## src/rtl/bit_shuffle_stage.sv

```systemverilog
// rtl/bit_shuffle_stage.sv - registered bit-permutation stage with a runtime-writable table
// Optional per-bit output mask is compiled in when BIT_SHUFFLE_MASK_EN is defined.
module bit_shuffle_stage #(
  parameter int WIDTH = 8,
  parameter int IDXW  = $clog2(WIDTH)
) (
  input  logic             clk,
  input  logic             rst,
  input  logic             in_valid,
  output logic             in_ready,
  input  logic [WIDTH-1:0] in_data,
  output logic             out_valid,
  input  logic             out_ready,
  output logic [WIDTH-1:0] out_data,
  input  logic             cfg_we,
  input  logic [IDXW-1:0]  cfg_idx,
  input  logic [IDXW-1:0]  cfg_sel,
  output logic             cfg_err,
`ifdef BIT_SHUFFLE_MASK_EN
  input  logic             cfg_mask_we,
  input  logic [WIDTH-1:0] cfg_mask,
`endif
  output logic [15:0]      beat_count
);

  localparam logic [IDXW:0] WIDTH_L = (IDXW+1)'(WIDTH);

  logic [IDXW-1:0]  perm_q [WIDTH];
  logic [IDXW-1:0]  perm_d [WIDTH];
  logic             out_valid_q, out_valid_d;
  logic [WIDTH-1:0] out_data_q, out_data_d;
  logic             cfg_err_q, cfg_err_d;
  logic [15:0]      count_q, count_d;
  logic [WIDTH-1:0] shuffled, masked;
  logic             in_range, accept, xfer;

  assign in_range = ({1'b0, cfg_idx} < WIDTH_L) && ({1'b0, cfg_sel} < WIDTH_L);
  assign in_ready = !rst && (!out_valid_q || out_ready);
  assign accept   = in_valid && in_ready;
  assign xfer     = out_valid_q && out_ready;

  // Beats use the table as it stands before this edge's cfg write lands.
  always_comb begin
    shuffled = '0;
    for (int i = 0; i < WIDTH; i++) begin
      shuffled[i] = |(in_data & (WIDTH'(1) << perm_q[i]));
    end
  end

`ifdef BIT_SHUFFLE_MASK_EN
  logic [WIDTH-1:0] mask_q, mask_d;
  assign mask_d = cfg_mask_we ? cfg_mask : mask_q;
  assign masked = shuffled & mask_q;
`else
  assign masked = shuffled;
`endif

  always_comb begin
    perm_d = perm_q;
    for (int i = 0; i < WIDTH; i++) begin
      if (cfg_we && in_range && (cfg_idx == IDXW'(i))) begin
        perm_d[i] = cfg_sel;
      end
    end
    cfg_err_d   = cfg_we && !in_range;
    out_valid_d = accept ? 1'b1 : (xfer ? 1'b0 : out_valid_q);
    out_data_d  = accept ? masked : out_data_q;
    count_d     = count_q + 16'(xfer);
  end

  always_ff @(posedge clk) begin
    if (rst) begin
      for (int i = 0; i < WIDTH; i++) begin
        perm_q[i] <= IDXW'(i);
      end
      out_valid_q <= 1'b0;
      out_data_q  <= '0;
      cfg_err_q   <= 1'b0;
      count_q     <= '0;
`ifdef BIT_SHUFFLE_MASK_EN
      mask_q      <= '1;
`endif
    end else begin
      perm_q      <= perm_d;
      out_valid_q <= out_valid_d;
      out_data_q  <= out_data_d;
      cfg_err_q   <= cfg_err_d;
      count_q     <= count_d;
`ifdef BIT_SHUFFLE_MASK_EN
      mask_q      <= mask_d;
`endif
    end
  end

  assign out_valid  = out_valid_q;
  assign out_data   = out_data_q;
  assign cfg_err    = cfg_err_q;
  assign beat_count = count_q;

endmodule

```

## config.mk

```make
export PLATFORM = ihp-sg13g2
export DESIGN_NAME = bit_shuffle_stage
export DESIGN_NICKNAME = d
export VERILOG_FILES = /design/src/rtl/bit_shuffle_stage.sv
export SDC_FILE = /design/constraint.sdc
export NUM_CORES = 1
export LEC_CHECK = 0
export BUFFER_PORTS_ARGS = -buffer_cell sg13g2_buf_2
export CAP_MARGIN = 20
export CORE_MARGIN = 22
export CORE_UTILIZATION = 50
export CTS_BUF_LIST = sg13g2_buf_4 sg13g2_buf_8 sg13g2_buf_16
export CTS_CLUSTER_SIZE = 5
export DETAILED_ROUTE_END_ITERATION = 10
export GPL_TIMING_DRIVEN = 1
export HOLD_SLACK_MARGIN = 0.08
export PLACE_DENSITY = 0.73
export SYNTH_ARGS = -nofsm -noshare
export SYNTH_HDL_FRONTEND = slang
export SYNTH_SLANG_ARGS = --single-unit
```

## constraint.sdc

```tcl
create_clock -name clk -period 1.35 [get_ports clk]
set_input_delay 0 -clock clk [delete_from_list [all_inputs] [get_ports clk]]
set_output_delay 0 -clock clk [all_outputs]
set_load 0.02 [all_outputs]
```

# Yosys cells after proc, flatten, opt, wreduce, memory -nomap -nowiden
# Cells that the tools add are included.
# word_totals
reg_bits	49
latchBits	0
ram_bits	0
rom_bits	0
in_bits	19
out_inout_bits	27
elab_cells	61
n_memories	0
# op_classes
add_sub_neg	1
multipliers	0
div	0
magnitude_cmp	0
eq_ne	7
shifts	8
mux	2
n_bitwise	8
reduce_logical	24
# ops
operator	count
AND 8 bit	8
OR reduction 8 bit	8
<< shifter 1 x 3 -> 8 bit, first input constant	8
adder 16 x 1 -> 16 bit	1
equality test 3 bit, second input constant	4
logical AND 1 bit	11
equality test 3 x 2 -> 1 bit, second input constant	2
equality test 3 x 1 -> 1 bit, second input constant	1
zero test 3 bit	1
zero test 1 bit	2
two-way mux 1 bit	2
nonzero test 2 bit	1
logical OR 1 bit	1

# Depth between registers and ports, before layout
# Gate-level depths: netlist of run 1.
# logic_depth
ltp_word	5
ltp_mapped	6
ltp_nobuf	4

# Least setup slack after synthesis of run 1
# Ideal clock, no wire load.
# synth_timing
path_type	register to register
from	register count_q[0] (netlist: beat_count[0])
to	register count_q[12] (netlist: beat_count[12])
setup_ns	0.126
t_arrival_ns	0.934
t_required_ns	1.224
slack_ns	0.289
path_stages_with_launch	6
synth_period_minus_slack_ns	1.061
cell_sequence	dfrbpq_1 and4_1 buf_8 and4_2 nand4_1 a21oi_1
# synth_between
elab_chain_len	1
# synth_rtl
item	line	text
start: declaration	33	logic [15:0] count_q, count_d;
start signal: assignment	88	count_q <= count_d;
adder 16 x 1 -> 16 bit	68	count_d = count_q + 16'(xfer);
# Every way passes these cells.
# A chain may end at the register's enable or synchronous reset.

# Final worst setup path of run 1
# layout_timing
from	register count_q[0] (netlist: beat_count[0])
to	register count_q[8] (netlist: beat_count[8])
# The elaborated chain is that of the path after synthesis.

==> results.toml, run 1 <==
[run_status]
status = "finished clean"

[worst_setup_path]
slowest_stage = "and4_1"
crit_required_ns = 1.46
critPathCaptureType = "register"
start_kind = "register"
path_class = "reg -> reg"
crit_buf_inv = 1
cp.arrival_ns = 1.28
worstPathCellList = "and4_1, nand3_1, buf_1, or3_1, a21oi_1"
critPathMaxFanout = 8
max_stage_delay_ns = 0.29
cpLargestDelayFamily = "simple AND/OR/NAND/NOR gates"

[detailed_routing]
avgViaCountPerCell = 5.46
postRouteAntennaNets = 0
drcViolationCount = 0
wl_per_cell_um = 23.8
wl_metal2_um = 5030
metal3_length_um = 3750
wl_metal4_um = 73
drt_wl_total_um = 8860
first_pass_iters = 4
dr_total_vias = 2032
dr.first_iter.drc_count = 129

[synthesis]
synth_xor_area_share_pct = 2.67
synth.avg_cell_area_um2 = 19.5
yosys.area_share.simple_pct = 18.9
synth-compound-area-share_pct = 8.90
synth_top_flop_cell = "dfrbpq_1"
yosysWarnings = 1
muxShareOfSynthArea_pct = 17.6
yosysSeqAreaShare_pct = 49.1
synth_comb_area_leader = "simple AND/OR/NAND/NOR gates"
syn-cell-area_um2 = 4890
netlist_instances = 251
synth_seq_cells = 49
yosysUniqueCellTypes = 32

[timing]
hold_viol = 0
grt_setup_unrepaired = "no"
setup_violations = 0
fin_tns_setup_ns = 0
worstMarginPinSlew_ns = 0.335
relSlewSlack_pct = 86.6
fin_crit_sh_pct = 86.8
drv_slew = 0
period_needed_ns = 1.17
drv_fanout = 0
fmax_ghz = 0.853
fin_skew_ns = 0.0103

[floorplan]
coreArea_um2 = 9300
dieArea_um2 = 20400
fp.dieH_um = 143
rows = 25
io_pins = 46
die_x_um = 143
tapCellCount = 0
initial_utilization_pct = 52.6

[final_layout]
areaGrowthSynthToFinish_pct = 22.0
seq_area_um2 = 2400
multi_input_area_um2 = 2360
nFillCells = 478
instances_no_fill = 372
drive_gt1_share_pct = 16.4
num_antenna_cells = 0
nets = 386

[clock_network]
clk_latency_ns = 0.23
clk_pin_slew_ns = 0.05
clk_path_buf_depth = 2
htree_num_levels = 3
hold_buffers = 10
clock_sinks = 49
cts_buffers = 9
root_buffer = "buf_4"
cts_setup_buffers = 0
cts_tree = "done"
cts_resized = 0

[global_route]
grt_pass1_vias = 2174
grt_max_degree = 9
grt_usage_pct = 6.22
overflow = 0
antenna_found_initial = 0
grt_pass1_wl_um = 13900

[place]
dp_cells = 346
numPortBuffers = 44
dp_hpwl_um = 6730
routabilityCongestion = 0.490

[flow_run]
maxCapViolations = 0

[power]
p_leak_nw = 238
irDropWorstVdd_v = 0.00464
powerDensity_nw_per_um2 = 467

[worst_hold_path]
min_path_type = "in -> reg"
synthesized netlist by cell type (all sizes together) (6+ instances only):
| cell | instances | area [um2] |
|---|---|---|
| dfrbpq | 49 | 2400 |
| a21oi | 26 | 236 |
| nor2b | 22 | 203 |
| o21ai | 22 | 200 |
| nor2 | 20 | 145 |
| mux4 | 16 | 610 |
| mux2 | 14 | 254 |
| nand3 | 10 | 90.7 |
| and2 | 9 | 83.5 |
| buf | 9 | 90.7 |
| nand2 | 9 | 65.3 |
| nand4 | 8 | 87.1 |
| inv | 6 | 32.7 |
state kept, by name (all words and copies together) (netlist names):
| name | count |
|---|---|
| beat_count | 16 |
| out_data | 8 |
| out_valid | 1 |
| perm_q | 24 |
area by class of cell:
class                   count  area share, %
repair buffers             66           10.9
clock inverters             7          0.638
tie cells                  50           6.08
flip-flops and latches     49           40.2
clock buffers               9           2.19
inverters                   6          0.547
multi-input cells         185           39.5
cell families after synthesis:
| group | after synthesis |
|---|---|
| buffers and inverters | 15 |
| AO/OA/AOI/OAI | 48 |
| multiplexers | 30 |
| XOR/XNOR | 9 |
| other | 2 |
| flip-flops | 49 |
| AND/OR/NAND/NOR | 98 |
routing by layer:
layer | vias to the layer above | global-route usage [%] | part of all wire (%)
Metal4 | 0 | 0 | 0.82
Metal5 | - | 0 | 0
Metal1 | 1145 | - | -
Metal2 | 874 | 16.7 | 57
Metal3 | 13 | 9.17 | 42
layout by cell type (no fill, tap or decap), types with 13 or more instances in the layout:
cell,Yosys,routed
dfrbpq_1,49,49
tiehi,1,49
buf_2,1,44
a21oi_1,26,26
o21ai_1,22,22
nor2b_1,21,21
nor2_1,20,20
mux4_1,16,16
mux2_1,14,14
inv_1,6,13
per-stage QoR:
| stage | total power, mW | utilization, % | area, um2 | hold slack [ns] | setup WS [ns] |
|---|---|---|---|---|---|
| after floorplan | 2.12 | - | 5240 | 0.109 | 0.289 |
| after global placement | 2.21 | 60.6 | 5640 | 0.206 | 0.262 |
| after detailed placement | 2.21 | 60.6 | 5640 | 0.206 | 0.181 |
| after CTS | 2.80 | 64.2 | 5970 | 0.0844 | 0.170 |
| after global routing | 2.87 | 64.2 | 5970 | 0.0915 | 0.0656 |
| final | 2.79 | 64.2 | 5970 | 0.103 | 0.178 |
power by group:
part | switching (mW) | internal [mW]
Sequential | 0.0197 | 1.95
Clock | 0.326 | 0.261
Combinational | 0.121 | 0.110
Total | 0.466 | 2.32
worst register-to-register path, stage by stage, from the launching register on:
cell      delay (ns)
dfrbpq_1        0.24
and4_1          0.29
nand3_1         0.10
buf_1           0.16
or3_1           0.18
a21oi_1         0.08
path summary, 6_finish.rpt:
kind | start | end | slack [ns] | depth (start not counted)
min | cfg_idx[0] | perm_q[5] | 0.10 | 4
max reg2reg | beat_count[0] | beat_count[8] | 0.18 | 5
min reg2reg | perm_q[21] | perm_q[21] | 0.34 | 2
max | beat_count[0] | beat_count[8] | 0.18 | 5
Power figures use the tool's default switching activity.
==> run 2, diff against run 1 <==
--- a/config.mk
+++ b/config.mk
@@ -16,4 +16,5 @@
 export HOLD_SLACK_MARGIN = 0.08
 export PLACE_DENSITY = 0.73
+export REMOVE_ABC_BUFFERS = 1
 export SYNTH_ARGS = -nofsm -noshare
 export SYNTH_HDL_FRONTEND = slang
==> constraint.sdc (replaced) <==
create_clock -name clk -period 1.35 [get_ports clk]
set_input_delay 0.135 -clock clk [delete_from_list [all_inputs] [get_ports clk]]
set_output_delay 0.135 -clock clk [all_outputs]
set_load 0.02 [all_outputs]
==> results.toml, run 2 (synthesized netlist as in run 1, its figures left out) <==
[detailed_routing]
first_pass_iters = 4
postRouteAntennaNets = 0
dr_total_vias = 2083
wl_per_cell_um = 25.5
drcViolationCount = 0
drt_wl_total_um = 9260
dr.first_iter.drc_count = 110
avgViaCountPerCell = 5.74

[global_route]
overflow = 0
grt_pass1_wl_um = 14200
grt_max_degree = 9
antenna_found_initial = 0
grt_pass1_vias = 2204
grt_usage_pct = 6.38

[timing]
worstMarginPinSlew_ns = 0.305
grt_setup_unrepaired = "no"
relSlewSlack_pct = 87.8
fin_tns_setup_ns = 0
setup_violations = 0
fmax_ghz = 0.845
fin_skew_ns = 0.00564
fin_crit_sh_pct = 87.6
period_needed_ns = 1.18
drv_slew = 0
drv_fanout = 0
hold_viol = 0

[worst_hold_path]
min_path_type = "in -> reg"

[floorplan]
io_pins = 46
initial_utilization_pct = 52.6
tapCellCount = 0
rows = 25
dieArea_um2 = 20400
die_x_um = 143
coreArea_um2 = 9300
fp.dieH_um = 143

[worst_setup_path]
crit_buf_inv = 1
critPathCaptureType = "register"
max_stage_delay_ns = 0.25
start_kind = "register"
slowest_stage = "dfrbpq_1"
crit_required_ns = 1.45
path_class = "reg -> reg"
cp.arrival_ns = 1.28
critPathMaxFanout = 7
worstPathCellList = "and4_1, buf_1, and4_2, nand4_1, a21oi_1"
cpLargestDelayFamily = "simple AND/OR/NAND/NOR gates"

[clock_network]
clk_pin_slew_ns = 0.05
root_buffer = "buf_4"
cts_resized = 0
htree_num_levels = 3
cts_tree = "done"
clk_path_buf_depth = 2
hold_buffers = 0
clk_latency_ns = 0.23
cts_buffers = 9
clock_sinks = 49
cts_setup_buffers = 0

[power]
irDropWorstVdd_v = 0.00653
p_leak_nw = 244
powerDensity_nw_per_um2 = 477

[flow_run]
maxCapViolations = 0

[final_layout]
largest_register_ffs = 24
nFillCells = 484
num_antenna_cells = 0
drive_gt1_share_pct = 17.1
final_cell_mix = "49 x dfrbpq_1, 49 x tiehi, 45 x buf_2"
largest_register = "perm_q"
nets = 377
fin_util_pct = 62.5
areaGrowthSynthToFinish_pct = 18.8

[place]
numPortBuffers = 44
dp_hpwl_um = 7100
routabilityCongestion = 0.490

[run_status]
status = "finished clean"
==> run 2: cell count changes in the layout (fill, tap and decap cells not counted), sizes merged <==
cell / before / now
dlygate4sd3: 10 / 0
buf: 65 / 66
==> run 2: worst paths after layout <==
kind	from	endpoint	slack, ns	depth (start not counted)
setup / recovery	out_valid	beat_count[12]	0.17	5
hold / removal	in_valid	out_valid	0.10	3
setup reg to reg	out_valid	beat_count[12]	0.17	5
hold reg to reg	perm_q[21]	perm_q[21]	0.32	2
==> run 2: tightest hold or removal path, cell delays in order <==
cell and delay [ns]:
buf_2 0.06, inv_1 0.05, a21oi_1 0.06
==> run 2: metal layers <==
layer | GRT usage [%] | share of wire, % | wire, um
Metal2 | 16.1 | 54 | 4990
Metal3 | 9.89 | 43 | 4000
Metal4 | 0.351 | 3.0 | 275
Metal5 | 0 | 0 | 0
==> run 2: area by class of cell <==
type,count,area [um2],area share [%]
clock buffers,9,131,2.25
multi-input cells,185,2360,40.5
repair buffers,57,495,8.52
clock inverters,7,38.1,0.655
inverters,6,32.7,0.562
flip-flops and latches,49,2400,41.3
tie cells,50,363,6.24
==> run 2: stage by stage <==
stage	cell area (um2)	hold WS, ns	worst slack, ns	power (mW)	cells
2_1_floorplan	5150	0.188	0.219	2.12	290
3_3_place_gp	5650	0.310	0.254	2.21	347
3_5_place_dp	5650	0.308	0.196	2.21	347
4_1_cts	5820	0.102	0.171	2.79	363
5_1_grt	5820	0.105	0.0607	2.86	363
6_report	5820	0.104	0.167	2.78	363
==> run 2: where the power goes <==
part           switching, mW  internal [mW]  total (mW)
logic                  0.124         0.0975       0.222
clock network          0.324          0.261       0.586
registers             0.0185           1.95        1.97
==> run 3, diff against run 2 <==
Settings changed: CORE_UTILIZATION 50 to 57, PLACE_DENSITY 0.73 to 0.82.
==> results.toml, run 3 (synthesized netlist as in run 1, its figures left out) <==
[run_status]
status = "finished clean"

[global_route]
grt_usage_pct = 6.51
grt_max_degree = 9
grt_pass1_wl_um = 13200
antenna_found_initial = 0
overflow = 0
grt_pass1_vias = 2114

[clock_network]
htree_num_levels = 3
cts_tree = "done"
cts_resized = 0
clock_sinks = 49
clk_latency_ns = 0.23
cts_buffers = 9
cts_setup_buffers = 0
clk_path_buf_depth = 2
hold_buffers = 0
root_buffer = "buf_4"
clk_pin_slew_ns = 0.05

[floorplan]
io_pins = 46
die_x_um = 137
fp.dieH_um = 137
initial_utilization_pct = 58.5
tapCellCount = 0
coreArea_um2 = 8360
rows = 24
dieArea_um2 = 18700

[detailed_routing]
drcViolationCount = 0
dr.first_iter.drc_count = 146
wl_per_cell_um = 23.9
drt_wl_total_um = 8640
avgViaCountPerCell = 5.69
dr_total_vias = 2053
first_pass_iters = 4
postRouteAntennaNets = 0

[timing]
fin_skew_ns = 0.00337
fin_tns_setup_ns = 0
worstMarginPinSlew_ns = 0.307
grt_setup_unrepaired = "no"
setup_violations = 0
fmax_ghz = 0.886
fin_crit_sh_pct = 83.6
fin_ws_ns = 0.221
drv_slew = 0
period_needed_ns = 1.13
hold_viol = 0
drv_fanout = 0
relSlewSlack_pct = 87.8

[worst_setup_path]
cp.arrival_ns = 1.23
timing.rr.start = "beat_count[0]"
crit_required_ns = 1.45
start_kind = "register"
critPathLaunch = "beat_count[0]"
path_class = "reg -> reg"
critPathCaptureType = "register"
critPathMaxFanout = 8

[flow_run]
maxCapViolations = 0

[worst_hold_path]
hold_start = "in_valid"
min_path_type = "in -> reg"

[place]
dp_cells = 345
dp_hpwl_um = 6800
numPortBuffers = 44
pre_cts_slack_ns = 0.257
routabilityCongestion = 0.492
place_area_um2 = 5630

[power]
irDropWorstVdd_v = 0.00293
powerDensity_nw_per_um2 = 478
power.total_mw = 2.77
p_leak_nw = 191

[final_layout]
nets = 375
drive_gt1_share_pct = 16.9
nFillCells = 386
final_cell_mix = "49 x dfrbpq_1, 49 x tiehi, 44 x buf_2"
areaGrowthSynthToFinish_pct = 18.5
largest_register_ffs = 24
num_antenna_cells = 0
instances_no_fill = 361
largest_register = "perm_q"
stdcell_area_um2 = 5800
[run 3: area by class of cell]
type	count	area [um2]	share of cell area, %
tie cells	50	363	6.26
repair buffers	55	479	8.26
clock inverters	7	38.1	0.657
inverters	6	32.7	0.563
multi-input cells	185	2360	40.6
flip-flops and latches	49	2400	41.4
clock buffers	9	131	2.25
[run 3: final timing paths]
check / to / cells after the start / slack (ns)
worst max register to register: beat_count[8] / 5 / 0.22
worst min register to register: out_data[0] / 2 / 0.34
worst min-delay path: out_valid / 3 / 0.11
worst max-delay path: beat_count[8] / 5 / 0.22
[run 3: stage by stage]
stage	util, %	hold WS, ns
after detailed placement	67.3	0.325
after floorplan	-	0.188
after global routing	69.4	0.0974
after global placement	67.3	0.308
final	69.4	0.109
after CTS	69.4	0.105
[run 3: layer usage]
metal | GRT usage, % | wire length, um | up-vias
Metal1 | - | - | 1127
Metal5 | 0 | 0 | -
Metal4 | 0 | 257 | 0
Metal3 | 9.29 | 3450 | 38
Metal2 | 17.9 | 4930 | 888
[run 3: power breakdown]
| part | total [mW] | internal [mW] | switching, mW |
|---|---|---|---|
| sequential | 1.97 | 1.95 | 0.0193 |
| clock | 0.587 | 0.262 | 0.326 |
| combinational | 0.215 | 0.0970 | 0.118 |
[run 3: worst max-delay path: stages (launching register included)]
cell and delay [ns]:
dfrbpq_1 0.23, and4_1 0.28, nand3_1 0.10, buf_1 0.15
or3_1 0.17, a21oi_1 0.07
